$ cat config.mk
export PLATFORM = ihp-sg13g2
export DESIGN_NAME = relogio_ajuste
export DESIGN_NICKNAME = d
export VERILOG_FILES = /design/src/rtl/relogio_pkg.sv /design/src/rtl/botao_debounce.sv /design/src/rtl/relogio_ajuste.sv
export SDC_FILE = /design/constraint.sdc
export NUM_CORES = 1
export LEC_CHECK = 0
export ABC_CLOCK_PERIOD_IN_PS = 1400
export BUFFER_PORTS_ARGS = -buffer_cell sg13g2_buf_2
export CORE_ASPECT_RATIO = 1.25
export CORE_MARGIN = 22
export CORE_UTILIZATION = 45
export CTS_BUF_LIST = sg13g2_buf_8 sg13g2_buf_16
export DETAILED_ROUTE_END_ITERATION = 6
export PLACE_DENSITY = 0.65
export SYNTH_ARGS = -nofsm -noshare
export SYNTH_HDL_FRONTEND = slang
export SYNTH_SLANG_ARGS = --single-unit
$ cat constraint.sdc
create_clock -name CLOCK_50 -period 1.4 [get_ports CLOCK_50]
set_clock_uncertainty 0.1 [all_clocks]
set_input_delay 0.07 -clock CLOCK_50 [delete_from_list [all_inputs] [get_ports CLOCK_50]]
set_output_delay 0.07 -clock CLOCK_50 [all_outputs]
set_load 0.01 [all_outputs]
$ cat src/rtl/relogio_pkg.sv
// Shared types and helpers for the time-setting controller.
package relogio_pkg;

    typedef enum logic [1:0] {RUN, SET_H, SET_M, SET_S} estado_t;

    typedef struct packed {
        logic [3:0] h_msd;
        logic [3:0] h_lsd;
        logic [3:0] m_msd;
        logic [3:0] m_lsd;
        logic [3:0] s_msd;
        logic [3:0] s_lsd;
    } bcd_time_t;

    localparam int unsigned MAX_H = 23;
    localparam int unsigned MAX_M = 59;

    // Two-digit BCD increment; wraps to 00 at max_val, and any invalid input also becomes 00.
    function automatic logic [7:0] bcd_inc2(input logic [3:0] msd, input logic [3:0] lsd,
                                            input int unsigned max_val);
        logic [7:0]  r;
        int unsigned val;
        val = 32'(msd) * 10 + 32'(lsd);
        if (msd > 4'd9 || lsd > 4'd9 || val >= max_val) begin
            r = 8'h00;
        end else if (lsd == 4'd9) begin
            r = {msd + 4'd1, 4'd0};
        end else begin
            r = {msd, lsd + 4'd1};
        end
        return r;
    endfunction

endpackage

$ cat src/rtl/botao_debounce.sv
// Pushbutton conditioner: 2-FF synchronizer, stability counter and press-event pulse.
module botao_debounce #(
    parameter int unsigned DEBOUNCE_CYCLES = 1_000_000
) (
    input  logic clk_i,
    input  logic rst_ni,
    input  logic btn_ni,
    output logic press_o
);

    localparam int unsigned CntW = (DEBOUNCE_CYCLES > 1) ? $clog2(DEBOUNCE_CYCLES) : 1;
    localparam logic [CntW-1:0] CntMax = CntW'(DEBOUNCE_CYCLES - 1);

    logic [1:0]      sync_q;
    logic [1:0]      vld_q;
    logic [CntW-1:0] cnt_q, cnt_d;
    logic            level_q, level_d;
    logic            suppress_q, suppress_d;
    logic            press_q, press_d;

    always_ff @(posedge clk_i or negedge rst_ni) begin
        if (!rst_ni) begin
            sync_q     <= 2'b11;
            vld_q      <= 2'b00;
            cnt_q      <= '0;
            level_q    <= 1'b1;
            suppress_q <= 1'b1;
            press_q    <= 1'b0;
        end else begin
            sync_q     <= {sync_q[0], btn_ni};
            vld_q      <= {vld_q[0], 1'b1};
            cnt_q      <= cnt_d;
            level_q    <= level_d;
            suppress_q <= suppress_d;
            press_q    <= press_d;
        end
    end

    always_comb begin
        cnt_d   = cnt_q;
        level_d = level_q;
        press_d = 1'b0;
        if (sync_q[1] == level_q) begin
            cnt_d = '0;
        end else if (cnt_q == CntMax) begin
            cnt_d   = '0;
            level_d = sync_q[1];
            press_d = ~sync_q[1] & ~suppress_q;
        end else begin
            cnt_d = cnt_q + 1'b1;
        end
        // Events stay muted until the button has been seen released once after reset.
        suppress_d = suppress_q & ~(vld_q[1] & sync_q[1] & level_q);
    end

    assign press_o = press_q;

endmodule

$ cat src/rtl/relogio_ajuste.sv
// Time-setting controller: RUN/SET_H/SET_M/SET_S editing of a shadow time with field blink.
module relogio_ajuste import relogio_pkg::*; #(
    parameter int unsigned DEBOUNCE_CYCLES = 1_000_000,
    parameter int unsigned BLINK_CYCLES    = 12_500_000
) (
    input  logic        CLOCK_50,
    input  logic        KEY,
    input  logic        btn_mode_n,
    input  logic        btn_inc_n,
    input  logic [23:0] cur_time,
    output logic [23:0] set_time,
    output logic        load,
    output logic        running,
    output logic [5:0]  blank_mask
);

    localparam int unsigned BlinkW = (BLINK_CYCLES > 1) ? $clog2(BLINK_CYCLES) : 1;
    localparam logic [BlinkW-1:0] BlinkMax = BlinkW'(BLINK_CYCLES - 1);

    logic              mode_ev, inc_ev;
    estado_t           state_q, state_d;
    bcd_time_t         shadow_q, shadow_d;
    logic              load_q, load_d;
    logic              running_q, running_d;
    logic [5:0]        blank_q, blank_d;
    logic [BlinkW-1:0] blink_cnt_q, blink_cnt_d;
    logic              blink_ph_q, blink_ph_d;

    botao_debounce #(.DEBOUNCE_CYCLES(DEBOUNCE_CYCLES)) u_btn_mode (
        .clk_i   (CLOCK_50),
        .rst_ni  (KEY),
        .btn_ni  (btn_mode_n),
        .press_o (mode_ev)
    );

    botao_debounce #(.DEBOUNCE_CYCLES(DEBOUNCE_CYCLES)) u_btn_inc (
        .clk_i   (CLOCK_50),
        .rst_ni  (KEY),
        .btn_ni  (btn_inc_n),
        .press_o (inc_ev)
    );

    always_ff @(posedge CLOCK_50 or negedge KEY) begin
        if (!KEY) begin
            state_q     <= RUN;
            shadow_q    <= '0;
            load_q      <= 1'b0;
            running_q   <= 1'b1;
            blank_q     <= '0;
            blink_cnt_q <= '0;
            blink_ph_q  <= 1'b0;
        end else begin
            state_q     <= state_d;
            shadow_q    <= shadow_d;
            load_q      <= load_d;
            running_q   <= running_d;
            blank_q     <= blank_d;
            blink_cnt_q <= blink_cnt_d;
            blink_ph_q  <= blink_ph_d;
        end
    end

    // Mode always takes priority over a simultaneous inc.
    always_comb begin
        state_d  = state_q;
        shadow_d = shadow_q;
        load_d   = 1'b0;
        unique case (state_q)
            RUN: begin
                if (mode_ev) begin
                    shadow_d = bcd_time_t'(cur_time);
                    state_d  = SET_H;
                end
            end
            SET_H: begin
                if (mode_ev) begin
                    state_d = SET_M;
                end else if (inc_ev) begin
                    {shadow_d.h_msd, shadow_d.h_lsd} =
                        bcd_inc2(shadow_q.h_msd, shadow_q.h_lsd, MAX_H);
                end
            end
            SET_M: begin
                if (mode_ev) begin
                    state_d = SET_S;
                end else if (inc_ev) begin
                    {shadow_d.m_msd, shadow_d.m_lsd} =
                        bcd_inc2(shadow_q.m_msd, shadow_q.m_lsd, MAX_M);
                end
            end
            SET_S: begin
                if (mode_ev) begin
                    state_d = RUN;
                    load_d  = 1'b1;
                end else if (inc_ev) begin
                    shadow_d.s_msd = 4'd0;
                    shadow_d.s_lsd = 4'd0;
                end
            end
            default: state_d = RUN;
        endcase
    end

    always_comb begin
        blink_cnt_d = blink_cnt_q + 1'b1;
        blink_ph_d  = blink_ph_q;
        if (state_d != state_q || inc_ev) begin
            blink_cnt_d = '0;
            blink_ph_d  = 1'b0;
        end else if (blink_cnt_q == BlinkMax) begin
            blink_cnt_d = '0;
            blink_ph_d  = ~blink_ph_q;
        end

        running_d = (state_d == RUN);
        blank_d   = '0;
        if (blink_ph_d) begin
            unique case (state_d)
                SET_H:   blank_d = 6'b110000;
                SET_M:   blank_d = 6'b001100;
                SET_S:   blank_d = 6'b000011;
                default: blank_d = 6'b000000;
            endcase
        end
    end

    assign set_time   = shadow_q;
    assign load       = load_q;
    assign running    = running_q;
    assign blank_mask = blank_q;

endmodule

### After elaboration in Yosys (flattened, before gate mapping)

Index checks and enable logic that the tools add are counted.

| operators by class | value |
|---|---|
| reduce and logical (&&, ||, !) cells | 17 |
| multiplexer cells | 35 |
| order comparisons | 6 |
| multipliers | 2 |
| bitwise logic cells | 17 |
| add/sub/neg operators | 9 |
| equal/unequal tests | 23 |

Operators by type and width:

| operator | number |
|---|---|
| two-way mux 20 bit | 4 |
| two-way mux 8 bit | 10 |
| two-way mux 24 bit | 3 |
| case mux 8 bit (2 select lines) | 3 |
| adder 20 x 1 -> 20 bit (second input constant) | 2 |
| equality test 20 bit (second input constant) | 2 |
| adder 24 x 1 -> 24 bit (second input constant) | 1 |
| equality test 24 bit (second input constant) | 1 |
| adder 8 x 4 -> 9 bit | 2 |
| case mux 6 bit (3 select lines) | 1 |
| adder 4 x 1 -> 4 bit (second input constant) | 4 |
| greater-than comparator 4 bit (second input constant) | 4 |
| multiplier 4 x 3 -> 7 bit (second input constant) | 2 |
| AND reduction 4 bit | 3 |
| AND reduction 5 bit | 2 |
| >= comparator 9 x 5 -> 1 bit (second input constant) | 1 |
| >= comparator 9 x 6 -> 1 bit (second input constant) | 1 |
| inverter 1 bit | 9 |
| bitwise AND 1 bit | 8 |
| equality test 2 bit (second input constant) | 4 |
| equality test 4 bit (second input constant) | 2 |
| two-way mux 1 bit | 8 |
| two-way mux 2 bit | 4 |
| != test 2 x 1 -> 1 bit (second input constant) | 4 |
| 11 further kinds | 24 |

| word-level totals | value |
|---|---|
| bits of input ports | 28 |
| register bits | 113 |

### Longest topological paths before layout

Gate-level depths: netlist of run 1.

| logic depth | value |
|---|---|
| depth in word-level cells | 8 |
| mapped depth | 8 |
| depth with buffers taken out | 5 |

### Hierarchy

Synthesis of run 1 repeated with hierarchy kept, for this count alone.

| second synthesis, totals | value |
|---|---|
| cell total of the unflattened synthesis | 570 |
| area total of the unflattened synthesis | 9984.5 sq um |

Modules (own cells, without submodules):

| module | seq. area each (sq um) | cells each | area each (sq um) | instances |
|---|---|---|---|---|
| relogio_ajuste | 2743.4 | 318 | 5383.2 | 1 |
| botao_debounce | 1322.7 | 126 | 2300.7 | 2 |

### Worst setup path after synthesis of run 1

No wires, ideal clock.

| timing path | value |
|---|---|
| kind | reg-to-reg |
| from | register blink_cnt_q[0] |
| to | register blank_q[1] (netlist: blank_mask[1]) |
| setup time | 0.130 ns |
| slack | 0.116 ns |
| arrival | 1.053 ns |
| cell stages (with the launch flop) | 8 |
| cell sequence | dfrbpq_1 -> buf_8 -> and4_1 -> buf_2 -> nand4_1 -> nor3_2 -> mux2_2 -> nor3_1 |

| between the ends | value |
|---|---|
| longest elaborated chain between the ends | 4 |

Ends and longest elaborated chain:

| element | RTL line | source |
|---|---|---|
| start, declared | relogio_ajuste.sv:26 | `logic [BlinkW-1:0] blink_cnt_q, blink_cnt_d;` |
| start signal, assigned | relogio_ajuste.sv:58 | `blink_cnt_q <= blink_cnt_d;` |
| equality test 24 bit | relogio_ajuste.sv:110 | `end else if (blink_cnt_q == BlinkMax) begin` |
| two-way mux 1 bit | relogio_ajuste.sv:110 |  |
| two-way mux 1 bit | relogio_ajuste.sv:107 | `if (state_d != state_q \|\| inc_ev) begin` |
| two-way mux 6 bit | relogio_ajuste.sv:117 | `if (blink_ph_d) begin` |
| end signal, assigned | relogio_ajuste.sv:57 | `blank_q <= blank_d;` |
| end, declared | relogio_ajuste.sv:25 | `logic [5:0] blank_q, blank_d;` |

No other way between the ends.
A chain may end at the register's enable or synchronous reset.

### Worst setup path after layout of run 1

| timing path | value |
|---|---|
| from | register blink_cnt_q[3] |
| to | register blink_cnt_q[12] |

| between the ends | value |
|---|---|
| longest elaborated chain between the ends | 3 |
| elaborated cells between the ends (all ways) | 4 |

Ends and longest elaborated chain:

| element | RTL line |
|---|---|
| adder 24 x 1 -> 24 bit / equality test 24 bit (equally long branches) | relogio_ajuste.sv:105, relogio_ajuste.sv:110 |
| two-way mux 24 bit * | relogio_ajuste.sv:110 |
| two-way mux 24 bit * | relogio_ajuste.sv:107 |
| named net blink_cnt_d[12] | relogio_ajuste.sv:26 |

The timed path passes the listed nets; every way through them passes the cells marked *.

==> flow_summary.toml, run 1 <==
[status]
status = "complete, but fails checks"
violations = "fanout limit"

[global_route]
overflow = 0
track_usage = 0.0623
grt_max_degree = 17
antenna_found_initial = 0
grt_pass1_wl_mm = 26.4
grt_pass1_vias = 4242

[timing]
slew_headroom = 0.854
rsz0062_at_grt = "no"
tns_ps = 0
max_freq_mhz = 761
slew_viol_final = 0
worst_pin_slew_ps = 366
fin_crit_ps = 1310
finalCritPeriodShare = 0.938
finalHoldViolCount = 0
fanout_violations = 1
setup_viol = 0

[critical_path]
crit_buf_inv = 1
cp.arrival_ps = 1390
worstSetupEndpointType = "flop"
critPathRequiredTime_ps = 1470
rr_startpoint = "blink_cnt_q[3]"
worstPathMaxFanout = 5
critPathSlowestCell = "and4_1"
cp-startpoint = "blink_cnt_q[3]"
cp_cell_sequence = "and4_1 -> and4_2 -> buf_1 -> nand3_1 -> xor2_1 -> nor2_1"
max_stage_delay_ps = 240
crit_family = "simple AND/OR/NAND/NOR gates"
reg2reg_slack_ps = 90
critPathLaunchType = "flop"
path_class = "reg2reg"

[power]
p_leak_nw = 682
vdd_drop_max_mv = 8.03
total_power_mw = 6.84
powerDensity_mw_per_mm2 = 588

[die]
taps = 0
die_h_um = 209
die_area_mm2 = 0.0367
coreArea_mm2 = 0.0214
rows = 43
fp.dieW_um = 176
initial_utilization = 0.457
ioPinCount = 60

[drt]
vias = 4282
drt-pass1-iter-count = 4
wirelength_mm = 16.5
wl_per_cell_um = 23.6
first_iter_violations = 224
drt-vias-per-instance = 6.13
wl_metal2_mm = 9.41
metal3WireLength_mm = 6.61
drc = 0
ant_nets = 0
wl_metal4_um = 453

[synthesis]
yosys-top-cells-count = "dfrbpq_1, nor2_1, nand2_1, xnor2_1, inv_1"
ys_ff_latch = 108
synth_top_area_frac = 0.541
seq_area_frac_synth = 0.541
syn_avg_cell_area_um2 = 17.1
postSynthCellCount = 572
yosysMostFrequentCell = "dfrbpq_1"
yosys-top-cells-area = "dfrbpq_1, xnor2_1, nor2_1, nand2_1, xor2_1"
synthDistinctLibCells = 33
synth_top_area_cell = "dfrbpq_1"
yosysWarnings = 1
syn_nets = 600
netlist_area_mm2 = 0.00977
synth_ff_type = "dfrbpq_1"

[final_layout]
insertedDiodeCount = 0
drive_above_1_share = 0.136
synthToLayoutAreaGrowth_pct = 19.0
final_nets = 725
n_fill_cell = 1147

[clock_network]
tritoncts = "done"
clock_latency_ps = 300
cts_buffers = 17
cts.clk_slew.worst_paths_ps = 30
h-tree-depth = 4
cts_root_buf = "buf_8"
clock_sinks = 108
cts_max_path_buffers = 2
postCtsSetupRepairBufs = 0

[hold_path]
hold_path_startpoint = "u_btn_inc.sync_q[0]"
hp-class = "reg2reg"

[flow_run]
cap_violations = 0

[placement]
dp_hpwl_mm = 12.4
portBuffers = 59
gp_congestion = 0.573
registers in the layout (all words and copies together), names as in the netlist:
| register | count |
|---|---|
| u_btn_inc.cnt_q | 20 |
| u_btn_inc.suppress_q | 1 |
| u_btn_inc.press_o | 1 |
| blink_ph_q | 1 |
| u_btn_mode.suppress_q | 1 |
| state_q | 2 |
| u_btn_inc.vld_q | 2 |
| u_btn_mode.sync_q | 2 |
| u_btn_mode.level_q | 1 |
| set_time | 24 |
| u_btn_inc.sync_q | 2 |
| blank_mask | 3 |
| load | 1 |
| u_btn_mode.cnt_q | 20 |
| running | 1 |
| u_btn_mode.press_o | 1 |
| blink_cnt_q | 24 |
| u_btn_inc.level_q | 1 |
path summary, 6_finish.rpt:
path | to | depth (start not counted)
max | blink_cnt_q[12] | 6
min | u_btn_inc.sync_q[1] | 0
min reg2reg | u_btn_inc.sync_q[1] | 0
min in group asynchronous | u_btn_inc.cnt_q[8] | 2
max reg2reg | blink_cnt_q[12] | 6
max in group asynchronous | set_time[19] | 4
per-layer routing:
| metal | global-route usage | part of all wire |
|---|---|---|
| Metal4 | 0.000634 | 0.028 |
| Metal2 | 0.171 | 0.57 |
| Metal5 | 0 | 0 |
| Metal3 | 0.0883 | 0.40 |
cell usage in the layout, fill, tap and decap left out, types with 21 or more instances in the layout:
| master | netlist | routed |
|---|---|---|
| inv_1 | 36 | 40 |
| buf_2 | 11 | 65 |
| nand2_1 | 56 | 56 |
| dfrbpq_1 | 108 | 108 |
| nand3_1 | 30 | 30 |
| buf_1 | 20 | 49 |
| xor2_1 | 24 | 24 |
| o21ai_1 | 29 | 29 |
| nor2_1 | 71 | 71 |
| xnor2_1 | 38 | 38 |
| nand4_1 | 21 | 21 |
| dlygate4sd3_1 | 0 | 27 |
power by group:
part	switching, mW	internal [mW]
clock network	0.862	1.72
registers	0.0121	4.09
logic	0.0762	0.0817
total	0.951	5.89
kinds of logic (layout without fill, tap and decap cells):
| group | count (synthesis) | in the layout | synth area share |
|---|---|---|---|
| AND/OR/NAND/NOR | 269 | 269 | 0.245 |
| flip-flops | 108 | 108 | 0.541 |
| buffers and inverters | 71 | 198 | 0.0548 |
| XOR/XNOR | 62 | 62 | 0.0921 |
| AO/OA/AOI/OAI | 58 | 58 | 0.0599 |
| multiplexers | 3 | 3 | 0.00575 |
| other | 1 | 1 | 0.000743 |
area by class of cell:
cell class,instances,area [µm²],share of cell area
Tie cell,1,7.26,0.000624
Clock buffer,17,749,0.0645
Clock inverter,4,21.8,0.00187
Inverter,36,196,0.0169
Sequential cell,108,5290,0.455
Multi-Input combinational cell,392,3980,0.342
Timing Repair Buffer,141,1390,0.119
timing repair:
action,in CTS,in global routing
hold buffers,27,0
endpoints found under the hold margin,28,0
gates resized for setup,0,7
setup endpoints to repair,0,16
metrics by stage:
step	util	hold WS [ps]	setup WS (ps)	cell area (µm²)	std cells
finish	0.544	92.1	86.7	11600	699
global route	0.544	95.5	0.591	11600	699
CTS	0.542	92.5	44.7	11600	699
detailed placement	0.485	80.7	68.8	10400	651
global placement	0.485	79.7	106	10400	651
floorplan	-	20.8	116	9770	572
(Power assumes the default switching activity.)
==> run 2: changes to the inputs <==
--- a/config.mk
+++ b/config.mk
@@ -9,5 +9,4 @@
 export BUFFER_PORTS_ARGS = -buffer_cell sg13g2_buf_2
 export CORE_ASPECT_RATIO = 1.25
-export CORE_MARGIN = 22
 export CORE_UTILIZATION = 45
 export CTS_BUF_LIST = sg13g2_buf_8 sg13g2_buf_16
==> constraint.sdc (replaced) <==
create_clock -name CLOCK_50 -period 1.4 [get_ports CLOCK_50]
set_clock_uncertainty 0.1 [all_clocks]
set_input_delay 0.14 -clock CLOCK_50 [delete_from_list [all_inputs] [get_ports CLOCK_50]]
set_output_delay 0.14 -clock CLOCK_50 [all_outputs]
set_load 0.01 [all_outputs]
==> run 2 against run 1 <==
- maximum frequency shrank 0.11%
- the run still ends with fanout limit unresolved
- combinational power shrank 3%
- setup slack lost 1.5 ps
- count of clock-buffer cells in the layout is the same
- highest routed layer unchanged
- critical endpoint is now u_btn_inc.cnt_q[18]
- critical path type unchanged
- total power shrank 0.13%
- cell area shrank 0.67%
==> flow_summary.toml, run 2 (same netlist as run 1, synthesis figures left out) <==
[status]
status = "complete, but fails checks"
violations = "fanout limit"

[clock_network]
clock_latency_ps = 300
tritoncts = "done"
h-tree-depth = 4
cts_buffers = 17
cts_root_buf = "buf_8"
clock_sinks = 108
cts.clk_slew.worst_paths_ps = 30
cts_max_path_buffers = 2

[drt]
ant_nets = 0
wirelength_mm = 15.9
first_iter_violations = 266
drt-vias-per-instance = 6.08
wl_metal4_um = 292
metal3WireLength_mm = 6.53
drt-pass1-iter-count = 4
drc = 0
vias = 4225
wl_metal2_mm = 9.04
wl_per_cell_um = 22.8

[timing]
max_freq_mhz = 761
finalCritPeriodShare = 0.939
fin_crit_ps = 1310
finalHoldViolCount = 0
slew_viol_final = 0
slew_headroom = 0.857
tns_ps = 0
rsz0062_at_grt = "no"
fanout_violations = 1
worst_pin_slew_ps = 358
setup_viol = 0

[die]
ioPinCount = 60
die_area_mm2 = 0.0333
coreArea_mm2 = 0.0214
taps = 0
initial_utilization = 0.457
rows = 43
fp.dieW_um = 167
die_h_um = 200

[hold_path]
holdPathStages = 4
hp-class = "in2reg"

[final_layout]
final_util = 0.540
insertedDiodeCount = 0
drive_above_1_share = 0.131
final_nets = 721
n_fill_cell = 1125
final_cell_mix = "dfrbpq_1, nor2_1, buf_2, nand2_1, buf_1"
synthToLayoutAreaGrowth_pct = 18.2
layout_commonest_cell = "dfrbpq_1"

[power]
p_leak_nw = 690
vdd_drop_max_mv = 5.71
powerDensity_mw_per_mm2 = 591

[global_route]
grt_pass1_vias = 4238
grtUsagemetal3 = 0.0950
grt_use_metal2 = 0.188
antenna_found_initial = 0
grt_pass1_wl_mm = 26.2
grtUsagemetal4 = 0
busiest_layer = "Metal2"
track_usage = 0.0676
grt_max_degree = 17
overflow = 0

[critical_path]
ff2ff_path_depth = 6
worstSetupEndpointType = "flop"
worstPathMaxFanout = 7
cp.arrival_ps = 1390
critPathLaunchType = "flop"
path_class = "reg2reg"
critPathRequiredTime_ps = 1480

[placement]
portBuffers = 59
dp_hpwl_mm = 12.0
gp_congestion = 0.526

[flow_run]
cap_violations = 0
==> run 2: changes by cell type in the layout (fill, tap and decap cells not counted), sizes merged <==
cell / delta
buf: -1
dlygate4sd3: -3
==> run 2: stage by stage <==
step | std cells | hold slack (ps) | area [µm²] | power, mW | worst slack [ps]
6_report | 695 | 24.5 | 11500 | 6.83 | 85.2
5_1_grt | 695 | 23.3 | 11500 | 7.02 | 4.07
4_1_cts | 695 | 4.54 | 11500 | 6.89 | 69.4
3_5_place_dp | 650 | 84.2 | 10400 | 4.25 | 60.7
3_3_place_gp | 650 | 84.6 | 10400 | 4.25 | 84.7
2_1_floorplan | 572 | 83.6 | 9770 | 4.17 | 116
==> run 2: final timing paths <==
path                            slack [ps]                   to          startpoint
worst min-delay path                    20          set_time[9]         cur_time[9]
worst max register to register          90  u_btn_inc.cnt_q[18]  u_btn_inc.cnt_q[1]
min in group asynchronous              340   u_btn_inc.cnt_q[4]                 KEY
worst min register to register          90   u_btn_inc.vld_q[1]  u_btn_inc.vld_q[0]
worst max-delay path                    90  u_btn_inc.cnt_q[18]  u_btn_inc.cnt_q[1]
max in group asynchronous              400  u_btn_mode.cnt_q[5]                 KEY
==> run 2: cell type report <==
class	instances	area, µm²	area share
tie cells	1	7.26	0.000628
clock inverters	4	21.8	0.00189
inverters	36	196	0.0170
clock buffers	17	749	0.0649
repair buffers	137	1330	0.115
multi-input cells	392	3950	0.342
flip-flops and latches	108	5290	0.458
==> run 2: metal layers <==
layer | share of wire | vias up
Metal5 | 0 | -
Metal4 | 0.018 | 0
Metal2 | 0.57 | 1896
Metal1 | - | 2251
Metal3 | 0.41 | 78
==> run 2: repair_timing <==
| item | 4_1_cts | 5_1_grt |
|---|---|---|
| hold endpoints to repair | 24 | 0 |
| setup buffers | 0 | 0 |
| setup endpoints to repair | 0 | 13 |
| hold buffers | 24 | 0 |
| resized for setup | 0 | 3 |
==> run 2: power by group <==
part,total (mW),switching (mW),internal (mW)
clock,2.58,0.857,1.72
combinational,0.154,0.0756,0.0788
sequential,4.10,0.0111,4.09
==> run 2: worst max-delay path, stage by stage (launching register included) <==
cell,delay [ps]
dfrbpq_1,210
and4_2,240
nand4_1,100
buf_1,150
nor4_1,220
xnor2_1,140
nor2_1,50
==> run 3: changes to the inputs <==
- ABC_AREA: unset -> 1
- PLACE_DENSITY: 0.65 -> 0.66
==> run 3 against run 2 <==
- the run ends with fanout limit, setup timing unresolved
- register-to-register slack got worse by 320 ps
- sequential cell count is the same
- total power increased by 0.84%
- global-route usage is 0.97 points higher
- count of clock-buffer cells in the layout is the same
- cell count up 18%
- sequential power barely moved
- critical path type unchanged
==> flow_summary.toml, run 3 <==
[status]
status = "complete, but fails checks"
violations = "fanout limit, setup timing"

[power]
netSwitchingFraction = 0.142
power.internal_mw = 5.91
pwr-share-clk = 0.381
total_power_mw = 6.89
p_switching_mw = 0.975
powerDensity_mw_per_mm2 = 565
vdd_drop_max_mv = 10.8
comb_power_share = 0.024
pwr-share-seq = 0.594
p_leak_nw = 539

[hold_path]
hp-class = "reg2reg"
holdPathStages = 0
hold_path_startpoint = "u_btn_inc.vld_q[0]"
hold-path-endpoint = "u_btn_inc.vld_q[1]"

[timing]
fin_crit_ps = 1630
rsz0062_at_grt = "yes"
slew_viol_final = 0
setup_viol = 26
slew_headroom = 0.870
fanout_violations = 1
setup_ws_ps = -230
finalHoldViolCount = 0
max_freq_mhz = 614
worst_pin_slew_ps = 326
finalCritPeriodShare = 1.16

[synthesis]
ys_ff_latch = 108
postSynthCellCount = 572
netlist_area_mm2 = 0.00906
yosysWarnings = 1
synthDistinctLibCells = 24
syn_nets = 600
yosys-top-cells-count = "inv_1, dfrbpq_1, nor2_1, nor3_1, nand2_1"
synth_top_area_frac = 0.584
yosys-top-cells-area = "dfrbpq_1, inv_1, nor2_1, nor3_1, nand2_1"
synth_ff_type = "dfrbpq_1"
synth_top_area_cell = "dfrbpq_1"
seq_area_frac_synth = 0.584
yosysMostFrequentCell = "inv_1"
syn_avg_cell_area_um2 = 15.8

[clock_network]
cts.clk_slew.worst_paths_ps = 30
cts_max_path_buffers = 2
clock_latency_ps = 300
cts_buffers = 17
tritoncts = "done"
h-tree-depth = 4
cts_root_buf = "buf_8"
clock_sinks = 108

[die]
rows = 41
die_h_um = 194
fp.dieW_um = 162
coreArea_mm2 = 0.0196
initial_utilization = 0.463
ioPinCount = 60
die_area_mm2 = 0.0314
taps = 0

[placement]
dp_hpwl_mm = 12.3
placed_cell_area_mm2 = 0.0103
gp_congestion = 0.500
portBuffers = 59

[critical_path]
cp_cell_sequence = "nand3_1 -> nor3_2 -> nand4_1 -> nor3_2 -> nand4_1 -> nor3_2 -> nand4_1 -> nand2_1 -> nand2_1 -> nor2b_1"
critPathSlowestCell = "dfrbpq_1"
reg2reg_slack_ps = -230
rr_startpoint = "u_btn_inc.cnt_q[2]"
r2r_end = "u_btn_inc.cnt_q[18]"
worstSetupEndpointType = "flop"
cp.arrival_ps = 1710
path_class = "reg2reg"
crit_buf_inv = 0
ff2ff_path_depth = 10
critPathRequiredTime_ps = 1480
worstPathMaxFanout = 3
crit_family = "simple AND/OR/NAND/NOR gates"
max_stage_delay_ps = 190
critPathLaunchType = "flop"

[global_route]
grt_max_degree = 17
grt_pass1_vias = 4712
grt_pass1_wl_mm = 28.5
antenna_found_initial = 0
track_usage = 0.0773
grtUsagemetal3 = 0.108
busiest_layer = "Metal2"
overflow = 0
grtUsagemetal4 = 0.00307
grt_use_metal2 = 0.211

[drt]
vias = 4685
wl_per_cell_um = 21.4
ant_nets = 0
drt-pass1-iter-count = 4
drt-vias-per-instance = 5.72
wirelength_mm = 17.5
first_iter_violations = 325
drc = 0

[flow_run]
cap_violations = 0

[final_layout]
synthToLayoutAreaGrowth_pct = 34.5
design_area_mm2 = 0.0122
final_cell_mix = "inv_1, buf_1, dfrbpq_1, buf_2, nor2_1"
layout_commonest_cell = "inv_1"
drive_above_1_share = 0.222
insertedDiodeCount = 0
final_nets = 834
-- run 3: logic make-up (layout without fill, tap and decap cells) --
| kind of cell | count (synthesis) | count (layout) | share of synthesized area |
|---|---|---|---|
| buf+inv | 120 | 367 | 0.0741 |
| flops | 108 | 108 | 0.584 |
| other cells | 1 | 1 | 0.000801 |
| xor+xnor | 6 | 6 | 0.00961 |
| compound gates | 66 | 66 | 0.0703 |
| simple gates | 271 | 271 | 0.261 |
-- run 3: timing repair --
item,in CTS,in global routing
resized for setup,25,49
hold endpoints to repair,27,0
cloned,0,0
hold buffers,27,0
setup buffers,56,17
endpoints found under the setup margin,28,58
pin swaps,14,20
-- run 3: stage by stage --
step	util	instances	hold slack, ps	setup slack (ps)	TNS [ps]
4_1_cts	0.617	832	92.8	-141	-2070
6_report	0.623	819	92.0	-230	-3160
3_3_place_gp	0.527	721	84.8	-74.8	-916
5_1_grt	0.623	819	97.8	-360	-7030
3_5_place_dp	0.527	721	85.0	-194	-2050
2_1_floorplan	-	572	83.6	-227	-2300
-- run 3: layer usage --
metal	wire [µm]	vias up
Metal3	6960	109
Metal1	-	2449
Metal4	523	2
Metal5	5	-
Metal2	10000	2125
-- run 3: how the worst max path moves through the flow --
stage	slack, ps	start	depth (start not counted)	endpoint
3_5_place_dp	-190	u_btn_mode.cnt_q[2]	11	u_btn_mode.cnt_q[19]
5_1_grt	-360	u_btn_inc.cnt_q[0]	10	u_btn_inc.cnt_q[18]
3_3_place_gp	-70	u_btn_inc.cnt_q[1]	11	u_btn_inc.cnt_q[19]
6_report	-230	u_btn_inc.cnt_q[2]	10	u_btn_inc.cnt_q[18]
2_1_floorplan	-230	u_btn_mode.cnt_q[0]	11	u_btn_mode.cnt_q[17]
4_1_cts	-140	u_btn_mode.cnt_q[0]	12	u_btn_mode.cnt_q[19]
-- run 3: layout make-up --
cell class	count	area, µm²
Sequential cell	108	5300
Clock buffer	17	749
Clock inverter	15	81.6
Multi-Input combinational cell	343	3370
Timing Repair Buffer	225	2060
Fill cell	1004	7380
Inverter	110	619
Tie cell	1	7.26
-- run 3: power groups by stage --
stage / registers, mW / logic, mW / clock network, mW
floorplan: 4.13 / 0.0227 / 0
global placement: 4.13 / 0.114 / 0
detailed placement: 4.13 / 0.117 / 0
CTS: 4.09 / 0.166 / 2.67
global route: 4.09 / 0.183 / 2.79
finish: 4.09 / 0.168 / 2.63
